<file path="src/rtl/adv_ddr_capture.sv">
// adv_ddr_capture: rebuilds 24-bpp RGB from a 12-bit DDR half-pixel stream and measures frame timing.
// Latency: 2 clk from the second half-word at the inputs to o_pix_valid; syncs are delayed to match.
// Backpressure: none; free-running receive path, every input word is consumed on the clk it arrives.
module adv_ddr_capture #(
  parameter int CNT_W       = 12,
  parameter int LOCK_FRAMES = 2
) (
  input  logic             clk,
  input  logic             reset,
  input  logic             i_de,
  input  logic             i_hsync,
  input  logic             i_vsync,
  input  logic [11:0]      i_data,
  output logic [7:0]       o_r,
  output logic [7:0]       o_g,
  output logic [7:0]       o_b,
  output logic             o_pix_valid,
  output logic             o_hsync,
  output logic             o_vsync,
  output logic [CNT_W-1:0] o_h_total,
  output logic [CNT_W-1:0] o_h_active,
  output logic [CNT_W-1:0] o_v_total,
  output logic [CNT_W-1:0] o_v_active,
  output logic             o_locked,
  output logic             o_err_phase
);

  // Word counters carry one extra bit: a line of 2*(2^CNT_W-1) words still
  // yields a pixel count that fits CNT_W after the divide-by-two, and a longer
  // line pins the pixel count at its maximum instead of wrapping.
  localparam int                WORD_W     = CNT_W + 1;
  localparam logic [WORD_W-1:0] WORD_MAX   = '1;
  localparam logic [CNT_W-1:0]  CNT_MAX    = '1;
  localparam logic [3:0]        STABLE_MAX = 4'd15;
  localparam logic [3:0]        LOCK_THR   = 4'(LOCK_FRAMES);

  typedef enum logic {
    HALF_A = 1'b0,
    HALF_B = 1'b1
  } phase_t;

  // Stage-1 copies of the inputs and one extra sync tap for edge detection
  logic        de_s1;
  logic        hsync_s1;
  logic        vsync_s1;
  logic [11:0] data_s1;
  logic        hsync_s1_q;
  logic        vsync_s1_q;
  logic        hs_rise;
  logic        vs_rise;

  // Pixel assembly
  phase_t      state;
  phase_t      state_nxt;
  logic        latch_en;
  logic        pix_en;
  logic        err_now;
  logic [11:0] half_word;

  // Line measurement
  logic [WORD_W-1:0] word_cnt;
  logic [WORD_W-1:0] de_cnt;
  logic [CNT_W-1:0]  h_line;
  logic [CNT_W-1:0]  h_act_line;
  logic [CNT_W-1:0]  v_cnt;
  logic [CNT_W-1:0]  v_act_cnt;
  logic [CNT_W-1:0]  h_line_nxt;
  logic [CNT_W-1:0]  h_act_nxt;
  logic [CNT_W-1:0]  v_cnt_nxt;
  logic [CNT_W-1:0]  v_act_nxt;
  logic [CNT_W-1:0]  de_pix;

  // Frame publication and lock
  logic [1:0] pub_seen;
  logic [3:0] stable;
  logic [3:0] stable_nxt;
  logic       err_seen;
  logic       frame_err;
  logic       tuple_match;

  function automatic logic [CNT_W-1:0] inc_cnt(input logic [CNT_W-1:0] v);
    return (v == CNT_MAX) ? v : v + 1'b1;
  endfunction

  function automatic logic [WORD_W-1:0] inc_word(input logic [WORD_W-1:0] v);
    return (v == WORD_MAX) ? v : v + 1'b1;
  endfunction

  // Retime all inputs onto stage 1; keep the previous sync levels for edge detection
  always_ff @(posedge clk or posedge reset) begin
    if (reset) begin
      de_s1      <= 1'b0;
      hsync_s1   <= 1'b0;
      vsync_s1   <= 1'b0;
      data_s1    <= '0;
      hsync_s1_q <= 1'b0;
      vsync_s1_q <= 1'b0;
    end else begin
      de_s1      <= i_de;
      hsync_s1   <= i_hsync;
      vsync_s1   <= i_vsync;
      data_s1    <= i_data;
      hsync_s1_q <= hsync_s1;
      vsync_s1_q <= vsync_s1;
    end
  end

  assign hs_rise = hsync_s1 & ~hsync_s1_q;
  assign vs_rise = vsync_s1 & ~vsync_s1_q;

  // Half-pixel phase register
  always_ff @(posedge clk or posedge reset) begin
    if (reset) begin
      state <= HALF_A;
    end else begin
      state <= state_nxt;
    end
  end

  // Phase decode: DE low always lands in HALF_A, so every DE rise realigns the pairing
  always_comb begin
    state_nxt = state;
    latch_en  = 1'b0;
    pix_en    = 1'b0;
    err_now   = 1'b0;
    case (state)
      HALF_A: begin
        if (de_s1) begin
          latch_en  = 1'b1;
          state_nxt = HALF_B;
        end
      end
      HALF_B: begin
        state_nxt = HALF_A;
        if (de_s1) begin
          pix_en = 1'b1;
        end else begin
          err_now = 1'b1;
        end
      end
      default: state_nxt = HALF_A;
    endcase
  end

  // Pixel output stage: first word is {R, G[7:4]}, second is {G[3:0], B}; syncs ride alongside
  always_ff @(posedge clk or posedge reset) begin
    if (reset) begin
      half_word   <= '0;
      o_r         <= '0;
      o_g         <= '0;
      o_b         <= '0;
      o_pix_valid <= 1'b0;
      o_err_phase <= 1'b0;
      o_hsync     <= 1'b0;
      o_vsync     <= 1'b0;
    end else begin
      if (latch_en) begin
        half_word <= data_s1;
      end
      if (pix_en) begin
        o_r <= half_word[11:4];
        o_g <= {half_word[3:0], data_s1[11:8]};
        o_b <= data_s1[7:0];
      end
      o_pix_valid <= pix_en;
      o_err_phase <= err_now;
      o_hsync     <= hsync_s1;
      o_vsync     <= vsync_s1;
    end
  end

  assign de_pix = de_cnt[WORD_W-1:1];

  // Line close-out values; the frame update reads these so a coincident hsync is counted first
  always_comb begin
    h_line_nxt = h_line;
    h_act_nxt  = h_act_line;
    v_cnt_nxt  = v_cnt;
    v_act_nxt  = v_act_cnt;
    if (hs_rise) begin
      h_line_nxt = word_cnt[WORD_W-1:1];
      if (de_pix != '0) begin
        h_act_nxt = de_pix;
      end
      v_cnt_nxt = inc_cnt(v_cnt);
      if (de_cnt != '0) begin
        v_act_nxt = inc_cnt(v_act_cnt);
      end
    end
  end

  // Per-line word/DE counters and per-frame line counters; the hsync-rise word opens the new line
  always_ff @(posedge clk or posedge reset) begin
    if (reset) begin
      word_cnt   <= '0;
      de_cnt     <= '0;
      h_line     <= '0;
      h_act_line <= '0;
      v_cnt      <= '0;
      v_act_cnt  <= '0;
    end else begin
      if (hs_rise) begin
        word_cnt <= WORD_W'(1);
        de_cnt   <= WORD_W'(de_s1);
      end else begin
        word_cnt <= inc_word(word_cnt);
        if (de_s1) begin
          de_cnt <= inc_word(de_cnt);
        end
      end
      h_line     <= h_line_nxt;
      h_act_line <= h_act_nxt;
      if (vs_rise) begin
        v_cnt     <= '0;
        v_act_cnt <= '0;
      end else begin
        v_cnt     <= v_cnt_nxt;
        v_act_cnt <= v_act_nxt;
      end
    end
  end

  // Stability tracking. The first publish after reset is partial and never
  // counts; the first full frame has nothing trustworthy to compare against,
  // so it starts a run of one unless it saw a phase error.
  always_comb begin
    tuple_match = (h_line_nxt == o_h_total) && (h_act_nxt == o_h_active) &&
                  (v_cnt_nxt == o_v_total) && (v_act_nxt == o_v_active);
    frame_err   = err_seen | err_now;
    stable_nxt  = stable;
    case (pub_seen)
      2'd0: stable_nxt = 4'd0;
      2'd1: stable_nxt = frame_err ? 4'd0 : 4'd1;
      default: begin
        if (tuple_match && !frame_err) begin
          stable_nxt = (stable == STABLE_MAX) ? STABLE_MAX : stable + 4'd1;
        end else begin
          stable_nxt = 4'd0;
        end
      end
    endcase
  end

  // Frame publication on vsync rise: all four measurements, stable count and lock move together
  always_ff @(posedge clk or posedge reset) begin
    if (reset) begin
      o_h_total  <= '0;
      o_h_active <= '0;
      o_v_total  <= '0;
      o_v_active <= '0;
      o_locked   <= 1'b0;
      stable     <= 4'd0;
      pub_seen   <= 2'd0;
      err_seen   <= 1'b0;
    end else if (vs_rise) begin
      o_h_total  <= h_line_nxt;
      o_h_active <= h_act_nxt;
      o_v_total  <= v_cnt_nxt;
      o_v_active <= v_act_nxt;
      stable     <= stable_nxt;
      o_locked   <= (stable_nxt >= LOCK_THR);
      if (pub_seen != 2'd2) begin
        pub_seen <= pub_seen + 2'd1;
      end
      err_seen   <= 1'b0;
    end else if (err_now) begin
      err_seen <= 1'b1;
    end
  end

endmodule

</file>
<file path="config.mk">
export PLATFORM = asap7
export DESIGN_NAME = adv_ddr_capture
export DESIGN_NICKNAME = d
export VERILOG_FILES = /design/src/rtl/adv_ddr_capture.sv
export SDC_FILE = /design/constraint.sdc
export NUM_CORES = 1
export LEC_CHECK = 0
export BUFFER_PORTS_ARGS = -buffer_cell BUFx2_ASAP7_75t_R
export CAP_MARGIN = 15
export CORE_MARGIN = 1
export CORE_UTILIZATION = 45
export CORNER = BC
export CTS_BUF_LIST = BUFx2_ASAP7_75t_R BUFx4_ASAP7_75t_R BUFx8_ASAP7_75t_R
export DETAILED_ROUTE_END_ITERATION = 8
export GPL_ROUTABILITY_DRIVEN = 0
export GPL_TIMING_DRIVEN = 0
export PLACE_DENSITY = 0.68
export SYNTH_ARGS = -nofsm -noshare
export SYNTH_HDL_FRONTEND = slang
export SYNTH_SLANG_ARGS = --single-unit
</file>
<file path="constraint.sdc">
# times in ps, capacitances in fF
create_clock -name clk -period 310 [get_ports clk]
set_input_delay 0 -clock clk [delete_from_list [all_inputs] [get_ports clk]]
set_output_delay 0 -clock clk [all_outputs]
set_load 2 [all_outputs]
</file>
=== After elaboration in Yosys (flattened, before gate mapping) ===
Cells that the tools add are included.

* Register bits: 186
* Input bits: 17
* Output and inout bits: 77
* Logic and storage cells: 92

* Add/subtract/negate cells: 6
* $lt $le $gt $ge: 1
* Equality and inequality tests: 13
* Multiplexer cells: 27
* Bitwise operators: 6
* Reduce and logical (&&, ||, !) cells: 12

{| class="wikitable"
|+ Operator list
! kind !! number
|-
| 2-to-1 mux 12 bit || 10
|-
| 2-to-1 mux 13 bit || 5
|-
| == test 12 bit || 4
|-
| adder 13 x 1 -> 13 bit (second input constant) || 2
|-
| == test 13 bit (second input constant) || 2
|-
| adder 12 x 1 -> 12 bit (second input constant) || 2
|-
| == test 12 bit (second input constant) || 2
|-
| nonzero test 13 bit || 1
|-
| nonzero test 12 bit || 1
|-
| 2-to-1 mux 1 bit || 8
|-
| 2-to-1 mux 4 bit || 2
|-
| one-hot mux 4 bit (2 select lines) || 1
|-
| inequality test 2 bit (second input constant) || 3
|-
| adder 4 x 1 -> 4 bit (second input constant) || 1
|-
| == test 4 bit (second input constant) || 1
|-
| >= comparator 4 x 2 -> 1 bit (second input constant) || 1
|-
| logical AND 1 bit || 4
|-
| AND reduction 2 bit || 2
|-
| nonzero test 2 bit || 2
|-
| inverter 1 bit || 3
|-
| adder 2 x 1 -> 2 bit (second input constant) || 1
|-
| AND 1 bit || 2
|-
| == test 2 x 1 -> 1 bit (second input constant) || 1
|-
| zero test 2 bit || 1
|-
| other kinds (3) || 3
|}

=== Longest topological paths before layout ===
* Depth in word-level cells: 11
* Mapped depth: 11
* Mapped depth without buffers: 9

=== Worst setup path before layout ===
No wires, ideal clock.

* Path type: reg2reg
* Start point: reg v_cnt[0]
* End point: reg o_locked
* Setup time: 15.3 ps
* Data arrival time: 306.0 ps
* Data required time: 294.7 ps
* Setup slack: -11.3 ps
* Cell stages (with the launch flop): 10
* Buffers on the path: 0
* Period minus slack after synthesis: 321.3 ps
* Cells stage by stage: DFFASRHQNx1 -> OR4x1 -> OR4x1 -> NOR3x1 -> AO22x1 -> XNOR2x2 -> OR5x1 -> OR5x1 -> OR5x1 -> OAI21x1

* Longest elaborated chain between the ends: 10
* Elaborated cells between the ends (all ways): 11
* Classes of those cells: add/sub: 1; order compare: 1; eq/ne: 2; mux: 4; reduce/logical: 3

{| class="wikitable"
|+ RTL lines
! what !! RTL line !! RTL
|-
| start, declared || 65 || <nowiki>logic [CNT_W-1:0] v_cnt;</nowiki>
|-
| start signal, assigned || 217 || <nowiki>v_cnt <= v_cnt_nxt;</nowiki>
|-
| adder 12 x 1 -> 12 bit / == test 12 bit (equally long branches) || 82 || <nowiki>return (v == CNT_MAX) ? v : v + 1'b1;</nowiki>
|-
| 2-to-1 mux 12 bit || 82 ||
|-
| 2-to-1 mux 12 bit (*) || 180 || <nowiki>if (hs_rise) begin</nowiki>
|-
| == test 12 bit (*) || 228 || <nowiki>(v_cnt_nxt == o_v_total) && (v_act_nxt == o_v_active);</nowiki>
|-
| logical AND 1 bit (*) || 227 || <nowiki>tuple_match = (h_line_nxt == o_h_total) && (h_act_nxt == o_h_active) &&</nowiki>
|-
| logical AND 1 bit (*) || 228 ||
|-
| logical AND 1 bit (*) || 235 || <nowiki>if (tuple_match && !frame_err) begin</nowiki>
|-
| 2-to-1 mux 4 bit (*) || 235 ||
|-
| one-hot mux 4 bit (2 select lines) (*) || 231 || <nowiki>case (pub_seen)</nowiki>
|-
| >= comparator 4 x 2 -> 1 bit (*) || 261 || <nowiki>o_locked <= (stable_nxt >= LOCK_THR);</nowiki>
|-
| end signal, assigned || 261 ||
|-
| end, declared || 24 || <nowiki>output logic o_locked,</nowiki>
|}

Every way passes the cells marked *; elsewhere a longest branch is shown, timed or not.
A chain may end at the register's enable or synchronous reset.

=== Worst setup path in the final report ===
* Start point: reg hsync_s1
* End point: reg o_locked

* Longest elaborated chain between the ends: 10
* Elaborated cells between the ends (all ways): 16
* Classes of those cells: order compare: 1; eq/ne: 4; mux: 6; bitwise: 1; reduce/logical: 4

{| class="wikitable"
|+ RTL lines
! what !! RTL line !! RTL
|-
| start, declared || 44 || <nowiki>logic hsync_s1;</nowiki>
|-
| start signal, assigned || 100 || <nowiki>hsync_s1 <= i_hsync;</nowiki>
|-
| AND 1 bit (*) || 108 || <nowiki>assign hs_rise = hsync_s1 & ~hsync_s1_q;</nowiki>
|-
| 2-to-1 mux 12 bit || 180 ||
|-
| == test 12 bit || 227 ||
|-
| logical AND 1 bit (2 in a row) || 227 ||
|-
| logical AND 1 bit (*) || 228 ||
|-
| logical AND 1 bit (*) || 235 ||
|-
| 2-to-1 mux 4 bit (*) || 235 ||
|-
| one-hot mux 4 bit (2 select lines) (*) || 231 ||
|-
| >= comparator 4 x 2 -> 1 bit (*) || 261 ||
|}

Marks and branches as above.

==> summary.txt <==
Power and ir drop
  – Leakage: roughly 90 nW
  – VDD IR max: 4.547 mV
  – Switching Power: roughly 0.00084 W
  – Sequential power share: 39.5%
  – Combinational Power Share: 33.6%
  – Power Dens Cells: about 13000 nW/um^2
  – Total power draw: ~0.0024 W
  – Sw frac: between 30% and 40%
  – Internal power: roughly 0.0015 W
  – Clock power share: 27.0%

Worst setup path
  – CP max stage cell: DFFASRHQNx1
  – Worst-path maximum fanout: 5
  – Critical path class: reg -> reg
  – Critical path origin: hsync_s1
  – Max incr delay on CP: between 50 and 60 ps
  – Buffers & Inverters on Critical Path: 3
  – Crit path arrival time: roughly 380 ps
  – Crit start category: register
  – Crit end category: register
  – CP most frequent cell: OR5x1
  – CP delay by family, top: simple AND/OR/NAND/NOR gates
  – Crit Reg-Reg Startpoint: hsync_s1
  – CP cell instances: INVx2 -> BUFx6f -> BUFx12f -> AND3x4 -> OA21x2 -> OR5x1 -> OR5x1 -> OR5x1 -> OR4x1 -> OR5x1 -> OAI21x1
  – Worst EP required: between 300 and 400 ps

Worst hold path
  – Hold WC Path Type: in -> async

Layout
  – Nets@finish: between 1000 and 1500
  – Post-Layout Cell Count: 1519
  – Most common cell after layout, fill and taps aside: BUFx2
  – Most frequent cells in the layout: BUFx2, DFFASRHQNx1, TIEHIx1
  – Area grow syn2layout: 24.56%
  – Share of layout cells above drive strength 1: 37.44%
  – Area taken by multi-input logic gates: 62.99 um^2
  – Register area: just over 70 um^2
  – Post-route cell area: approximately 180 um^2
  – Fillers: 1659
  – Antenna fix cells: 0

Yosys
  – Ys async rst share: 100.0%
  – Top_reg_cell synth: DFFASRHQNx1
  – Sequential area share after synthesis: about half
  – Mapped Avg Cell Area: around 0.15 um^2
  – Post-Syn Instances: roughly 960
  – #FFs+latches synth: 186
  – Netlist cell types: 38
  – Synthesized area: between 100 and 150 um^2
  – Ys Warns: 1

Timing
  – Final period utilization: 107.6%
  – Final critical-path required period: 333.5 ps
  – Post-route worst setup slack: -23.54 ps
  – Fin. max-slew vios: 0
  – Clock skew: about 6.6 ps
  – Unrepaired setup endpoints after global routing: yes
  – Slew HR: just over 50%
  – Hold Slack: between 3 and 4 ps
  – Measured slew at the worst slew-check pin: 154.5 ps
  – Hold Vio Cnt, Final: 0
  – Fmax: 2.998 GHz
  – Final setup fails: 5

Clocking
  – Max Buffers Root-to-Sink: 2
  – # clock sinks: between 150 and 200
  – Clock Latency Late Sink: 63 ps
  – CTS tree: done
  – CTS root buf: BUFx4
  – H-Tree Level Count: 4
  – Worst-path clk slew: ~19 ps
  – Num CTS Buffers: 17

Global routing
  – Pin count of the biggest net entering global routing: 73
  – Vias in the first global route: between 9000 and 10000
  – Global-route wire length before repair: approximately 5000 um
  – Tot GR Track Use: slightly above 10%
  – GRT overflow: 0

Placed design
  – DP Worst Slack: -37.42 ps
  – Post-detail-place hpwl: between 2000 and 2500 um
  – DP Area: ~160 um^2
  – Placed instance count: 1367
  – Port bufs: 93

Routing
  – M3 wire len: about 1600 um
  – Number of DRC markers in iteration 0: approximately 270
  – Post-route ant nets: 0
  – M2 Routed Length: around 1200 um
  – Routed wl M4: 340 um
  – Routed wire length: 3235 um
  – DRC viols: 0
  – First-pass detailed-route iteration total: 4
  – Routed len/inst: around 2.1 um
  – Via count: 10500
  – Drt via density: roughly 7

Flow run
  – Max Cap Viol: 0

Die
  – Starting Density: between 40% and 50%
  – Die H: about 20 um
  – IO Pins: 94
  – Die area: 390.1 um^2
  – FP Rows: 65
  – Core area: just over 300 um^2
  – Die W: around 20 um

Outcome
  – Status: finished, violations left
  – Violated checks: setup timing
## registers in the layout, indices dropped and copies added (netlist names), 2 cells and up
signal	flops
data_s1	12
de_cnt	13
h_act_line	12
h_line	12
half_word	12
o_b	8
o_g	8
o_h_active	12
o_h_total	12
o_r	8
o_v_active	12
o_v_total	12
pub_seen	2
stable	4
v_act_cnt	12
v_cnt	12
word_cnt	13
## final timing paths
check	end	slack [ps]	cells after the start
min reg2reg	o_locked	39	1
min in group clk	hsync_s1	7	7
max reg2reg	o_locked	-24	11
max in group asynchronous	v_act_cnt[5]	204	8
min	data_s1[0]	3	7
max	o_locked	-24	11
## routing by layer
layer	track usage, %	part of all wire (%)	vias to the layer above
M1	-	-	3876
M2	24.17	37	5924
M3	21.29	51	642
M4	2.149	11	56
M5	1.710	1.6	2
M6	0	0	0
M7	0	0	-
## power groups by stage
stage	Clock [W]	Sequential (W)	Combinational, W
CTS	0.000643	0.000936	0.000781
floorplan	0	0.000945	0.000595
detailed placement	0	0.000956	0.000736
global placement	0	0.000960	0.000727
global route	0.000667	0.000942	0.000830
finish	0.000639	0.000935	0.000796
## logic make-up after synthesis
family,share of synthesized area (%)
DFF,49.72
AOI/OAI and AO/OA,16.23
buffers and inverters,6.395
xor gates and xnor gates,5.336
and+or+nand+nor,22.29
other,0.03084
## layout make-up
type,instances,area share (%)
Sequential cell,186,39.91
Multi-Input combinational cell,601,35.66
Timing Repair Buffer,215,9.376
Tie cell,186,4.605
Inverter,119,2.988
Buffer,50,2.526
Tap cell,130,2.146
Clock buffer,17,1.642
Clock inverter,15,1.147
## synth_stat cells (all sizes together) (2+ instances only)
cell type	number	area (um^2)
XNOR2	36	5.803
AND4	24	2.464
AOI21	22	2.566
OA211	6	0.6998
NOR3	8	1.283
AO21	75	6.576
OR2	15	1.312
AND3	46	4.024
NAND3	3	0.4811
INV	119	5.234
AO22	6	0.7873
OR3	42	3.689
BUF	50	3.835
OAI21	15	1.750
AOI22	4	0.5832
OR5	12	1.400
XOR2	11	1.764
OAI22	5	0.7290
AND2	60	5.249
DFFASRHQN	186	70.51
OA21	72	7.348
AO221	7	1.021
AND5	9	1.050
NAND2	49	4.287
OA31	2	0.4374
OR4	23	2.347
NOR2	46	4.024
## worst min-delay path, cell delays in order
cell	delay [ps]
BUFx2	10
BUFx2	12
BUFx2	12
BUFx2	12
BUFx2	14
INVx4	6
BUFx16f	16
## per-stage QoR
step                      util [%]  setup TNS [ps]
final                        56.83          -93.65
after global routing         56.83          -112.1
after CTS                    56.39          -78.64
after detailed placement     51.90          -155.6
after global placement       51.68          -150.5
after floorplan                  -         -0.9000
## timing repair
action                                  4_1_cts  5_1_grt
gates resized for setup                      20        9
setup buffers                                14        9
pin swaps                                     8        9
hold endpoints to repair                     87        0
hold buffers                                 95        0
cloned                                        2        1
endpoints found under the setup margin        5        5
(Power assumes the default switching activity.)
